`config.mk`:
```
export PLATFORM = asap7
export DESIGN_NAME = status_tx_fsm
export DESIGN_NICKNAME = d
export VERILOG_FILES = /design/src/rtl/ocr_pkg.sv /design/src/rtl/result_latch.sv /design/src/rtl/status_tx_fsm.sv
export SDC_FILE = /design/constraint.sdc
export NUM_CORES = 1
export LEC_CHECK = 0
export BUFFER_PORTS_ARGS = -buffer_cell BUFx2_ASAP7_75t_R
export CAP_MARGIN = 20
export CORE_MARGIN = 1.5
export CORE_UTILIZATION = 57
export CORNER = BC
export CTS_CLUSTER_SIZE = 12
export DETAILED_ROUTE_END_ITERATION = 7
export PLACE_DENSITY_LB_ADDON = 0.3
export SYNTH_ARGS = -nofsm -noshare
export SYNTH_HDL_FRONTEND = slang
export SYNTH_SLANG_ARGS = --single-unit
export TNS_END_PERCENT = 1
```
`constraint.sdc`:
```
# times in ps, capacitances in fF
create_clock -name clk -period 230 [get_ports clk]
set_input_delay 11.5 -clock clk [delete_from_list [all_inputs] [get_ports clk]]
set_output_delay 11.5 -clock clk [all_outputs]
set_load 1 [all_outputs]
```
`src/rtl/ocr_pkg.sv`:
```
// Shared types and constants for the OCR controller status interface.
package ocr_pkg;

    // state | meaning
    // S_IDLE   | waiting for a chip-select rising edge, transmitter output idle
    // S_SYNC   | presenting the sync byte
    // S_STATUS | presenting {seq_count, status_code}
    // S_RESULT | presenting {res_valid, 3'b000, res_class}
    // S_CHECK  | presenting the XOR checksum of the three preceding bytes
    // S_PAD    | frame complete, presenting pad bytes until chip-select falls
    typedef enum logic [2:0] {
        S_IDLE,
        S_SYNC,
        S_STATUS,
        S_RESULT,
        S_CHECK,
        S_PAD
    } tx_state_t;

    localparam logic [7:0] SYNC_BYTE_DEFAULT = 8'hA5;
    localparam logic [7:0] PAD_BYTE_DEFAULT  = 8'h00;

    localparam logic [3:0] STATUS_IDLE   = 4'h0;
    localparam logic [3:0] STATUS_BUSY   = 4'h1;
    localparam logic [3:0] STATUS_RESULT = 4'h8;
    localparam logic [3:0] STATUS_ERROR  = 4'hF;

    function automatic logic [7:0] frame_checksum(
        input logic [7:0] b0,
        input logic [7:0] b1,
        input logic [7:0] b2
    );
        return b0 ^ b1 ^ b2;
    endfunction

endpackage

```
`src/rtl/result_latch.sv`:
```
// Holds the most recent classifier result until cleared.
module result_latch (
    input  logic       clk,
    input  logic       rst,
    input  logic       result_ready,
    input  logic [3:0] result_class,
    input  logic       clear,
    output logic       res_valid,
    output logic [3:0] res_class
);

    logic       res_valid_q, res_valid_d;
    logic [3:0] res_class_q, res_class_d;

    // Clear has priority so a result arriving in the same cycle is discarded.
    always_comb begin
        res_valid_d = res_valid_q;
        res_class_d = res_class_q;
        if (clear) begin
            res_valid_d = 1'b0;
            res_class_d = 4'h0;
        end else if (result_ready) begin
            res_valid_d = 1'b1;
            res_class_d = result_class;
        end
    end

    // Result hold register.
    always_ff @(posedge clk) begin
        if (rst) begin
            res_valid_q <= 1'b0;
            res_class_q <= 4'h0;
        end else begin
            res_valid_q <= res_valid_d;
            res_class_q <= res_class_d;
        end
    end

    assign res_valid = res_valid_q;
    assign res_class = res_class_q;

endmodule

```
`src/rtl/status_tx_fsm.sv`:
```
// Streams a 4-byte status frame to the SPI slave transmitter on each
// chip-select assertion, then pads until chip-select is released.
module status_tx_fsm
    import ocr_pkg::*;
#(
    parameter logic [7:0] SYNC_BYTE = SYNC_BYTE_DEFAULT,
    parameter logic [7:0] PAD_BYTE  = PAD_BYTE_DEFAULT
) (
    input  logic       clk,
    input  logic       rst,
    input  logic       spi_cs_active,
    input  logic       tx_ready,
    output logic       tx_valid,
    output logic [7:0] tx_data,
    input  logic [3:0] status_code,
    input  logic       result_ready,
    input  logic [3:0] result_class,
    input  logic       clear,
    output logic       frame_done,
    output logic [3:0] seq_count
);

    tx_state_t  state_q, state_d;
    logic       tx_valid_q, tx_valid_d;
    logic [7:0] tx_data_q, tx_data_d;
    logic       frame_done_q, frame_done_d;
    logic [3:0] seq_q, seq_d;
    logic       cs_prev_q, cs_prev_d;
    logic       cs_armed_q, cs_armed_d;
    logic [3:0] snap_status_q, snap_status_d;
    logic [3:0] snap_seq_q, snap_seq_d;
    logic       snap_rv_q, snap_rv_d;
    logic [3:0] snap_cls_q, snap_cls_d;

    logic       res_valid;
    logic [3:0] res_class;
    logic       accept;
    logic       cs_start;
    logic [7:0] byte_status;
    logic [7:0] byte_result;
    logic [7:0] byte_check;

    result_latch u_result_latch (
        .clk          (clk),
        .rst          (rst),
        .result_ready (result_ready),
        .result_class (result_class),
        .clear        (clear),
        .res_valid    (res_valid),
        .res_class    (res_class)
    );

    // cs_armed blocks a frame start until chip-select has been seen low, so a
    // chip-select held high across reset release does not open a frame.
    assign accept      = tx_valid_q & tx_ready;
    assign cs_start    = spi_cs_active & ~cs_prev_q & cs_armed_q;
    assign byte_status = {snap_seq_q, snap_status_q};
    assign byte_result = {snap_rv_q, 3'b000, snap_cls_q};
    assign byte_check  = frame_checksum(SYNC_BYTE, byte_status, byte_result);

    // Next-state and registered-output logic; chip-select loss overrides last.
    always_comb begin
        state_d       = state_q;
        tx_valid_d    = tx_valid_q;
        tx_data_d     = tx_data_q;
        frame_done_d  = 1'b0;
        seq_d         = seq_q;
        cs_prev_d     = spi_cs_active;
        cs_armed_d    = cs_armed_q | ~spi_cs_active;
        snap_status_d = snap_status_q;
        snap_seq_d    = snap_seq_q;
        snap_rv_d     = snap_rv_q;
        snap_cls_d    = snap_cls_q;

        case (state_q)
            S_IDLE: begin
                tx_valid_d = 1'b0;
                tx_data_d  = 8'h00;
                if (cs_start) begin
                    snap_status_d = status_code;
                    snap_seq_d    = seq_q;
                    snap_rv_d     = res_valid;
                    snap_cls_d    = res_class;
                    state_d       = S_SYNC;
                    tx_valid_d    = 1'b1;
                    tx_data_d     = SYNC_BYTE;
                end
            end
            S_SYNC: begin
                if (accept) begin
                    state_d   = S_STATUS;
                    tx_data_d = byte_status;
                end
            end
            S_STATUS: begin
                if (accept) begin
                    state_d   = S_RESULT;
                    tx_data_d = byte_result;
                end
            end
            S_RESULT: begin
                if (accept) begin
                    state_d   = S_CHECK;
                    tx_data_d = byte_check;
                end
            end
            S_CHECK: begin
                if (accept) begin
                    state_d      = S_PAD;
                    tx_data_d    = PAD_BYTE;
                    frame_done_d = 1'b1;
                    seq_d        = seq_q + 4'd1;
                end
            end
            S_PAD: begin
                if (accept) begin
                    tx_data_d = PAD_BYTE;
                end
            end
            default: begin
                state_d    = S_IDLE;
                tx_valid_d = 1'b0;
                tx_data_d  = 8'h00;
            end
        endcase

        if ((state_q != S_IDLE) && !spi_cs_active) begin
            state_d    = S_IDLE;
            tx_valid_d = 1'b0;
            tx_data_d  = 8'h00;
        end
    end

    // State, output and snapshot registers.
    always_ff @(posedge clk) begin
        if (rst) begin
            state_q       <= S_IDLE;
            tx_valid_q    <= 1'b0;
            tx_data_q     <= 8'h00;
            frame_done_q  <= 1'b0;
            seq_q         <= 4'h0;
            cs_prev_q     <= 1'b0;
            cs_armed_q    <= ~spi_cs_active;
            snap_status_q <= 4'h0;
            snap_seq_q    <= 4'h0;
            snap_rv_q     <= 1'b0;
            snap_cls_q    <= 4'h0;
        end else begin
            state_q       <= state_d;
            tx_valid_q    <= tx_valid_d;
            tx_data_q     <= tx_data_d;
            frame_done_q  <= frame_done_d;
            seq_q         <= seq_d;
            cs_prev_q     <= cs_prev_d;
            cs_armed_q    <= cs_armed_d;
            snap_status_q <= snap_status_d;
            snap_seq_q    <= snap_seq_d;
            snap_rv_q     <= snap_rv_d;
            snap_cls_q    <= snap_cls_d;
        end
    end

    assign tx_valid   = tx_valid_q;
    assign tx_data    = tx_data_q;
    assign frame_done = frame_done_q;
    assign seq_count  = seq_q;

endmodule
```
==> results of run 1 <==
registers in the layout (all words and copies together) (netlist names):
name,count
u_result_latch.res_class,4
snap_rv_q,1
snap_status_q,4
seq_count,4
snap_cls_q,4
cs_prev_q,1
tx_valid,1
snap_seq_q,4
tx_data,8
cs_armed_q,1
u_result_latch.res_valid,1
state_q,3
frame_done,1
metrics by stage:
stage          power, mW  util, %  instances
6_report           0.655     72.8        295
5_1_grt            0.668     72.8        295
4_1_cts            0.654     71.8        289
3_5_place_dp       0.363     65.6        267
3_3_place_gp       0.361     65.6        267
2_1_floorplan      0.352        -        198
worst paths after layout:
check	start	cells after the start	endpoint
max reg2reg	state_q[2]$_SDFFE_PP0P_	4	tx_data[5]$_SDFFE_PP0P_
min reg2reg	tx_data[5]$_SDFFE_PP0P_	1	tx_data[5]$_SDFFE_PP0P_
max	state_q[2]$_SDFFE_PP0P_	4	tx_data[5]$_SDFFE_PP0P_
min	tx_ready	3	state_q[2]$_SDFFE_PP0P_
metal layers:
layer	vias up	track usage, %
M1	761	-
M2	994	12.4
M3	110	11.9
M4	15	3.23
M5	0	2.08
M6	0	0
M7	-	0
synthesized netlist by cell type:
| master | instances | area share (%) |
|---|---|---|
| DFFHQNx1 | 37 | 41 |
| INVx1 | 31 | 5.2 |
| NAND2x1 | 21 | 7.0 |
| OA211x2 | 20 | 8.9 |
| OA21x2 | 13 | 5.1 |
| AND3x1 | 12 | 4.0 |
| AND2x2 | 9 | 3.0 |
| XNOR2x2 | 5 | 3.1 |
| AND4x1 | 4 | 1.6 |
| BUFx2 | 4 | 1.1 |
| BUFx3 | 4 | 1.3 |
| NOR2x1 | 4 | 1.3 |
| OAI21x1 | 4 | 1.8 |
| OR2x2 | 4 | 1.3 |
| OR3x1 | 4 | 1.3 |
| AO21x1 | 3 | 1.0 |
| OA31x2 | 3 | 2.5 |
| OR4x1 | 3 | 1.2 |
| BUFx6f | 2 | 1.1 |
| AND3x4 | 1 | 0.78 |
| AO221x1 | 1 | 0.56 |
| AO32x1 | 1 | 0.45 |
| AOI211x1 | 1 | 0.67 |
| AOI21x1 | 1 | 0.45 |
| AOI221x1 | 1 | 0.78 |
| BUFx12f | 1 | 1.0 |
| MAJx2 | 1 | 0.50 |
| OR2x4 | 1 | 0.45 |
| OR3x4 | 1 | 0.50 |
| OR5x1 | 1 | 0.45 |
area by class of cell:
cell class,instances,area (um^2)
timing repair buffer,52,3.86
multi-input combinational,119,12.7
inverter,31,1.36
fill,222,11.9
clock buffer,8,1.68
sequential,37,10.8
tap,48,1.40
kinds of logic (layout without fill, tap and decap cells):
group	after synthesis	in the layout	share of synthesized area, %
xor+xnor	5	5	3.07
buf+inv	42	91	9.78
flops	37	37	41.4
compound gates	48	48	22.2
simple gates	65	65	23.0
fa+ha+maj	1	1	0.503
power breakdown:
part	leakage, nW	internal (mW)	switching (mW)
clock network	1.59	0.203	0.0914
logic	12.9	0.0480	0.0424
registers	6.02	0.260	0.0105
total	20.5	0.511	0.144
worst register-to-register path, stage delays in order, from the launching register on:
cell and delay [ps]:
DFFHQNx1 70, INVx1 31, AO221x1 41, OA211x2 37, AOI211x1 11
==> summary.txt, run 1 <==
Flow run
  • Max-cap viol count: 0

Final layout
  • Leading cell types in the layout, fill and taps excluded: 52 x BUFx2, 37 x DFFHQNx1, 31 x INVx1, 21 x NAND2x1, 20 x OA211x2
  • Share of cells above drive strength 1: 47.8%
  • Area Overhead vs Synth: 22.0%
  • Most common cell after layout, fill and taps aside: BUFx2
  • Design area: 31.8 um^2
  • Fin nets: 260
  • Diodes inserted: 0

Timing
  • Pins Over Slew Limit: 0
  • Hold Fails Final Rpt: 0
  • Fmax: 4980 MHz
  • RSZ-0062 raised after global routing: no
  • Setup tns final: 0 ps
  • Setup Skew: 4.24 ps
  • Slew @ Worst Pin: 77.9 ps
  • Worst slew margin: 75.7%
  • Post-route setup slack: 29.3 ps
  • Period Utilization, post-route: 87.3%
  • Final setup violation count: 0
  • Hold WS: 2.11 ps
  • Post-route minimum period: 201 ps

Pwr
  • Maximum vdd ir drop: 5.28 mV
  • PD cells: 20600 nW/um^2
  • Leakage: 20.5 nW

Synthesis
  • Warnings from Yosys: 1
  • Seq/Total Area, Yosys: 41.4%
  • Syn Area/Cell: 0.132 um^2
  • Synth Instances: 198
  • Count of cell types in the netlist: 30
  • Synth Register Bits: 37
  • Cell area after synthesis: 26.1 um^2
  • Syn nets: 212

Route
  • Total number of vias: 1880
  • Routed length on M4: 46 um
  • M3 Wirelength: 228 um
  • Drt drc: 0
  • Vias per inst: 6.37
  • Initial DRT Pass Iterations: 4
  • DR top layer: M5
  • Antenna viol nets, final: 0
  • WL per Instance: 1.59 um
  • Post-Route WL: 470 um
  • DR iter-0 viols: 37
  • Routed M2 length: 180 um

CTS
  • Postcts setup bufs: 0
  • CTS Hold Bufs: 14
  • Worst-path clk slew: 28 ps
  • TritonCTS clock tree: built
  • CTS buffer count: 5
  • Clk sink count: 37
  • Longest Clk Path Bufs: 2
  • Worst skew pair latency: 40 ps
  • # H-tree levels: 2
  • Post-CTS Resized: 0
  • Root buffer cell: BUFx2

Outcome
  • Status: complete, no violations

Setup path
  • Reg2Reg Setup Slack: 29 ps
  • Endpoint type of the worst setup path: register
  • CP max stage cell: DFFHQNx1
  • Top delay family on crit path: compound AO/OA/AOI/OAI gates
  • Crit path required time: 260 ps
  • Crit path DAT: 230 ps
  • CP Buf/Inv Count: 1
  • Crit path cell chain: INVx1 > AO221x1 > OA211x2 > AOI211x1
  • CP Launch Type: register
  • CP Max Fanout: 13
  • Critical Path Max Stage Delay: 70 ps
  • Worst Path Class, Setup: reg2reg

Floorplanning
  • Die ar.: 95.3 um^2
  • Initial core utilization: 59.6%
  • Core area: 43.7 um^2
  • Cell Rows: 24
  • Ports: 28
  • Die Ht: 9.76 um
  • Die X: 9.76 um

Placement
  • Area after DPL: 28.7 um^2
  • Detailed Place HPWL: 350 um
  • IO buf count: 27
  • GP Congestion: 0.490
  • Setup slack at placement: 30.2 ps

Global routing
  • Overall fraction of global-route tracks in use: 6.09%
  • Largest net degree at the start of global routing: 20
  • Global-route wire length before repair: 768 um
  • Total global routing overflow: 0
  • Number of global-route vias before repair: 1725

Worst hold path
  • Hold WC Path Type: in2reg
Power figures use the tool's default switching activity.
==> run 2, diff against run 1 <==
==> constraint.sdc (replaced) <==
# times in ps, capacitances in fF
create_clock -name clk -period 230 [get_ports clk]
set_input_delay 46 -clock clk [delete_from_list [all_inputs] [get_ports clk]]
set_output_delay 46 -clock clk [all_outputs]
set_load 1 [all_outputs]
==> summary.txt, run 2 (synthesis gave the netlist of run 1 again) <==
Flow run
  • Max-cap viol count: 0 (unchanged)

Floorplanning
  • Die Ht: 9.76 um (unchanged)
  • Die ar.: 95.3 um^2 (unchanged)
  • Ports: 28 (unchanged)
  • Initial core utilization: 59.6% (unchanged)
  • Core area: 43.7 um^2 (unchanged)
  • Cell Rows: 24 (unchanged)
  • Die X: 9.76 um (unchanged)

Pwr
  • Comb pwr share: 12.8% (-1.0 points)
  • Switching Power: 142 uW (-1.5%)
  • Sw Ratio: 22.0% (-0.073 points)
  • Maximum vdd ir drop: 5.28 mV (about the same)
  • Register share of total power: 41.8% (+0.5 points)
  • Internal Power: 505 uW (-1.1%)
  • Leakage: 19.6 nW (-4.3%)
  • Clock power frac: 45.5% (+0.6 points)
  • PD cells: 21300 nW/um^2 (+3.5%)

Timing
  • Setup Skew: 4.22 ps (-0.0145 ps)
  • Pins Over Slew Limit: 0 (unchanged)
  • Post-route minimum period: 201 ps (+0.116 ps)
  • Hold WS: 16.9 ps (+14.8 ps)
  • Final setup violation count: 0 (unchanged)
  • Slew @ Worst Pin: 77.7 ps (-0.198 ps)
  • Hold Fails Final Rpt: 0 (unchanged)
  • Fmax: 4980 MHz (about the same)
  • Period Utilization, post-route: 87.3% (about the same)
  • Worst slew margin: 75.7% (about the same)
  • Setup tns final: 0 ps (unchanged)
  • RSZ-0062 raised after global routing: no

CTS
  • CTS Hold Bufs: 0 (-14)
  • TritonCTS clock tree: built
  • Root buffer cell: BUFx2
  • Postcts setup bufs: 0 (unchanged)
  • Post-CTS Resized: 0 (unchanged)
  • CTS buffer count: 5 (unchanged)
  • Worst skew pair latency: 40 ps (about the same)
  • Longest Clk Path Bufs: 2 (unchanged)
  • Worst-path clk slew: 29 ps (about the same)
  • # H-tree levels: 2 (unchanged)
  • Clk sink count: 37 (unchanged)

Final layout
  • Leading cell types in the layout, fill and taps excluded: 37 x DFFHQNx1, 32 x BUFx2, 31 x INVx1, 21 x NAND2x1, 20 x OA211x2
  • Flip-flop count of the largest register after layout: 8 (unchanged)
  • Final core occ: 69.4% (-3.3 points)
  • Fillers: 232 (+4.5%)
  • Diodes inserted: 0 (unchanged)
  • Area Overhead vs Synth: 16.4%
  • Share of cells above drive strength 1: 43.2% (-4.6 points)
  • Most common cell after layout, fill and taps aside: DFFHQNx1
  • Fin nets: 240 (-7.7%)

Placement
  • Detailed Place HPWL: 350 um (unchanged)
  • GP Congestion: 0.490 (unchanged)
  • IO buf count: 27 (unchanged)

Route
  • Routed length on M4: 43 um (-6.5%)
  • Initial DRT Pass Iterations: 4 (unchanged)
  • Vias per inst: 6.40 (+0.43%)
  • Drt drc: 0 (unchanged)
  • WL per Instance: 1.61 um (+0.88%)
  • M3 Wirelength: 206 um (-9.6%)
  • Antenna viol nets, final: 0 (unchanged)
  • Total number of vias: 1760 (-6.4%)
  • Routed M2 length: 177 um (-1.7%)
  • DR top layer: M5
  • DR iter-0 viols: 33 (-11%)
  • Post-Route WL: 442 um (-6.0%)

Global routing
  • Global-route wire length before repair: 740 um (-3.6%)
  • Total global routing overflow: 0 (unchanged)
  • Number of global-route vias before repair: 1633 (-5.3%)
  • Largest net degree at the start of global routing: 20 (unchanged)
  • Overall fraction of global-route tracks in use: 5.90% (-0.19 points)

Setup path
  • Crit path DAT: 230 ps (about the same)
  • Endpoint type of the worst setup path: register
  • Crit path required time: 259 ps (about the same)
  • CP Max Fanout: 13 (unchanged)
  • Critical Path Max Stage Delay: 70 ps (about the same)
  • CP max stage cell: DFFHQNx1
  • CP Buf/Inv Count: 1 (unchanged)
  • Top delay family on crit path: compound AO/OA/AOI/OAI gates
  • Crit path cell chain: INVx1 > AO221x1 > OA211x2 > AOI211x1
  • Worst Path Class, Setup: reg2reg
  • CP Launch Type: register

Worst hold path
  • Hold WC Path Type: in2reg

Outcome
  • Status: complete, no violations
[run 2: layout make-up]
type / count / area [um^2] / area share, %
multi-input combinational: 119 / 12.7 / 42.0
timing repair buffer: 32 / 2.41 / 7.92
tap: 48 / 1.40 / 4.61
inverter: 31 / 1.36 / 4.46
sequential: 37 / 10.8 / 35.5
clock buffer: 8 / 1.68 / 5.52
[run 2: path summary, 6_finish.rpt]
check,depth (start not counted),startpoint,end,slack [ps]
setup reg to reg,4,state_q[2]$_SDFFE_PP0P_,tx_data[5]$_SDFFE_PP0P_,29
hold / removal,2,rst,cs_armed_q$_DFF_P_,17
setup / recovery,4,state_q[2]$_SDFFE_PP0P_,tx_data[5]$_SDFFE_PP0P_,29
hold reg to reg,1,cs_armed_q$_DFF_P_,cs_armed_q$_DFF_P_,41
[run 2: power by group through the flow]
stage / clock (mW) / sequential [mW] / combinational, mW
detailed placement: 0 / 0.280 / 0.0826
CTS: 0.295 / 0.271 / 0.0829
global placement: 0 / 0.280 / 0.0814
finish: 0.294 / 0.271 / 0.0826
floorplan: 0 / 0.277 / 0.0750
global route: 0.302 / 0.272 / 0.0869
[run 2: layer usage]
metal / GRT usage [%] / up-vias
M2: 12.3 / 928
M5: 2.17 / 0
M3: 11.2 / 94
M4: 3.19 / 17
M6: 0 / 0
M7: 0 / -
M1: - / 721
[run 2: metrics by stage]
step	setup WS, ps	std cells	instance area, um^2	power (mW)
2_1_floorplan	54.6	198	26.1	0.352
3_3_place_gp	33.7	267	28.7	0.361
3_5_place_dp	30.2	267	28.7	0.363
4_1_cts	30.8	275	30.4	0.649
5_1_grt	24.1	275	30.4	0.660
6_report	29.2	275	30.4	0.647
==> run 3, diff against run 2 <==
- ABC_AREA: default -> 1
- CORE_UTILIZATION: 57 -> 58
==> summary.txt, run 3 <==
Outcome
  • Status: complete, no violations

Synthesis
  • Seq/Total Area, Yosys: 37.5% (-3.8 points)
  • Post-synth top area share: 37.5% (-3.8 points)
  • Cell area after synthesis: 28.8 um^2 (+10%)
  • Syn nets: 220 (+3.8%)
  • Synth Instances: 206 (+4.0%)
  • Count of cell types in the netlist: 29 (-3.3%)
  • Post-synth ARST share: 0% (unchanged)
  • Dominant cell by count in the synthesized netlist: DFFHQNx1
  • Post-synth top flop: DFFHQNx1
  • Synth cell count leaders: 37 x DFFHQNx1, 28 x AOI21x1, 22 x INVx1
  • Synth Register Bits: 37 (unchanged)
  • Syn Area/Cell: 0.140 um^2 (+5.9%)
  • Area leader, netlist: DFFHQNx1
  • Warnings from Yosys: 1 (unchanged)
  • Synth top area cells: DFFHQNx1 38%, AOI21x1 11%, OAI21x1 6.1%

Route
  • Initial DRT Pass Iterations: 3 (-1)
  • Vias per inst: 5.92 (-7.5%)
  • DR iter-0 viols: 16 (-52%)
  • Antenna viol nets, final: 0 (unchanged)
  • Total number of vias: 1694 (-3.8%)
  • WL per Instance: 1.42 um (-12%)
  • Post-Route WL: 406 um (-8.1%)
  • Drt drc: 0 (unchanged)

Floorplanning
  • Die X: 10.0 um (+2.8%)
  • Cell Rows: 25 (+4.2%)
  • Core area: 47.4 um^2 (+8.3%)
  • Initial core utilization: 60.7% (+1.0 points)
  • Die ar.: 101 um^2 (+5.7%)
  • Ports: 28 (unchanged)
  • Die Ht: 10.0 um (+2.8%)

Setup path
  • CP Launch Type: register
  • Endpoint type of the worst setup path: register
  • CP Max Fanout: 16 (+3)
  • Crit path required time: 259 ps (about the same)
  • Crit path DAT: 222 ps (-9 ps)
  • Worst Path Class, Setup: reg2reg

Final layout
  • Flip-flop count of the largest register after layout: 8 (unchanged)
  • Diodes inserted: 0 (unchanged)
  • Design area: 31.8 um^2 (+4.8%)
  • Fin nets: 249 (+3.8%)
  • Leading cell types in the layout, fill and taps excluded: 37 x DFFHQNx1, 33 x BUFx2, 28 x AOI21x1, 22 x INVx1, 16 x AO21x1
  • Area Overhead vs Synth: 10.6%
  • Share of cells above drive strength 1: 31.8% (-11 points)
  • Most common cell after layout, fill and taps aside: DFFHQNx1
  • Fillers: 248 (+6.9%)
  • Non-filler cells, final: 286 (+4.0%)

Flow run
  • Max-cap viol count: 0 (unchanged)

Placement
  • GP Congestion: 0.500 (+1.9%)
  • Area after DPL: 31.2 um^2 (+8.7%)
  • IO buf count: 27 (unchanged)
  • Placed cells: 278 (+4.1%)
  • Detailed Place HPWL: 332 um (-5.3%)

CTS
  • Post-CTS Resized: 0 (unchanged)
  • CTS Hold Bufs: 0 (unchanged)
  • Longest Clk Path Bufs: 2 (unchanged)
  • Root buffer cell: BUFx2
  • # H-tree levels: 2 (unchanged)
  • CTS buffer count: 5 (unchanged)
  • Postcts setup bufs: 0 (unchanged)
  • Clk sink count: 37 (unchanged)
  • TritonCTS clock tree: built
  • Worst skew pair latency: 38 ps (-2 ps)
  • Worst-path clk slew: 25 ps (-4 ps)

Timing
  • Setup tns final: 0 ps (unchanged)
  • Pins Over Slew Limit: 0 (unchanged)
  • Period Utilization, post-route: 83.6% (-3.7 points)
  • Post-route minimum period: 192 ps (-8.52 ps)
  • RSZ-0062 raised after global routing: no
  • Final setup violation count: 0 (unchanged)
  • Hold Fails Final Rpt: 0 (unchanged)
  • Hold WS: 19.3 ps (+2.40 ps)
  • Setup Skew: 2.57 ps (-1.65 ps)
  • Slew @ Worst Pin: 94.8 ps (+17.2 ps)
  • Worst slew margin: 70.4% (-5.4 points)
  • Fmax: 5200 MHz (+4.4%)

Pwr
  • PD cells: 28100 nW/um^2 (+32%)
  • Maximum vdd ir drop: 6.43 mV (+22%)
  • Leakage: 18.4 nW (-6.0%)

Global routing
  • Largest net degree at the start of global routing: 18 (-10%)
  • Global-route wire length before repair: 728 um (-1.6%)
  • Total global routing overflow: 0 (unchanged)
  • Number of global-route vias before repair: 1621 (-0.73%)
  • Overall fraction of global-route tracks in use: 5.57% (-0.32 points)

Worst hold path
  • Hold WC Path Type: in2reg
==> run 3: cell types whose count changed after synthesis, sizes merged, moves of 5 or more <==
cell   before  now
OR3         5    0
AO21        3   16
OAI21       4   15
AND2        9    3
NOR2        4   15
OA21       13    8
AND3       13    4
NAND3       0    9
OA211      20    4
OR2         5    0
AOI21       1   28
==> run 3: layout make-up <==
cell class	count	area [um^2]	share of cell area, %
multi-input cells	132	15.2	47.8
clock inverters	1	0.0729	0.229
clock buffers	7	0.554	1.74
repair buffers	31	2.32	7.29
well taps	50	1.46	4.58
inverters	28	1.40	4.40
flip-flops and latches	37	10.8	33.9
==> run 3: kinds of logic after synthesis <==
group                  count (synthesis)  synth area share, %
buffers and inverters                 37                 9.53
flip-flops                            37                 37.5
AO/OA/AOI/OAI                         76                 29.3
AND/OR/NAND/NOR                       51                 20.8
XOR/XNOR                               5                 2.79
==> run 3: power by group <==
part | internal, mW | switching [mW] | total, mW
logic | 0.159 | 0.248 | 0.407
clock network | 0.0477 | 0.0811 | 0.129
registers | 0.321 | 0.0375 | 0.358
total | 0.527 | 0.367 | 0.894
==> run 3: path summary, 6_finish.rpt <==
path	from	endpoint	slack (ps)	cells after the start
hold / removal	status_code[2]	snap_status_q[2]$_SDFFE_PP0P_	19	2
setup / recovery	state_q[1]$_SDFFE_PP0P_	tx_data[5]$_SDFFE_PP0P_	38	6
setup reg to reg	state_q[1]$_SDFFE_PP0P_	tx_data[5]$_SDFFE_PP0P_	38	6
hold reg to reg	u_result_latch.res_valid$_SDFFE_PP0P_	snap_rv_q$_SDFFE_PP0P_	36	1
==> run 3: stage by stage <==
stage,power [mW],utilization (%),setup slack [ps]
floorplan,0.759,-,77.6
finish,0.894,67.1,37.7
detailed placement,0.779,65.8,41.0
CTS,0.898,67.1,38.9
global route,0.927,67.1,29.4
global placement,0.775,65.8,41.0
==> run 3: layer usage <==
metal	wire length, um	part of all wire [%]	track usage [%]	up-vias
M7	0	0	0	-
M6	0	0	0	0
M5	15	3.7	1.97	0
M4	33	8.1	2.96	12
M3	176	43	9.71	63
M2	180	44	12.7	881
M1	-	-	-	738
==> run 3: worst max-delay path, cell delays in order, from the launching register on <==
cell and delay [ps]:
DFFHQNx1 64, BUFx3 29, INVx6 11, NAND2x2 13, NAND3x2 25, AND2x2 28
AOI21x1 8
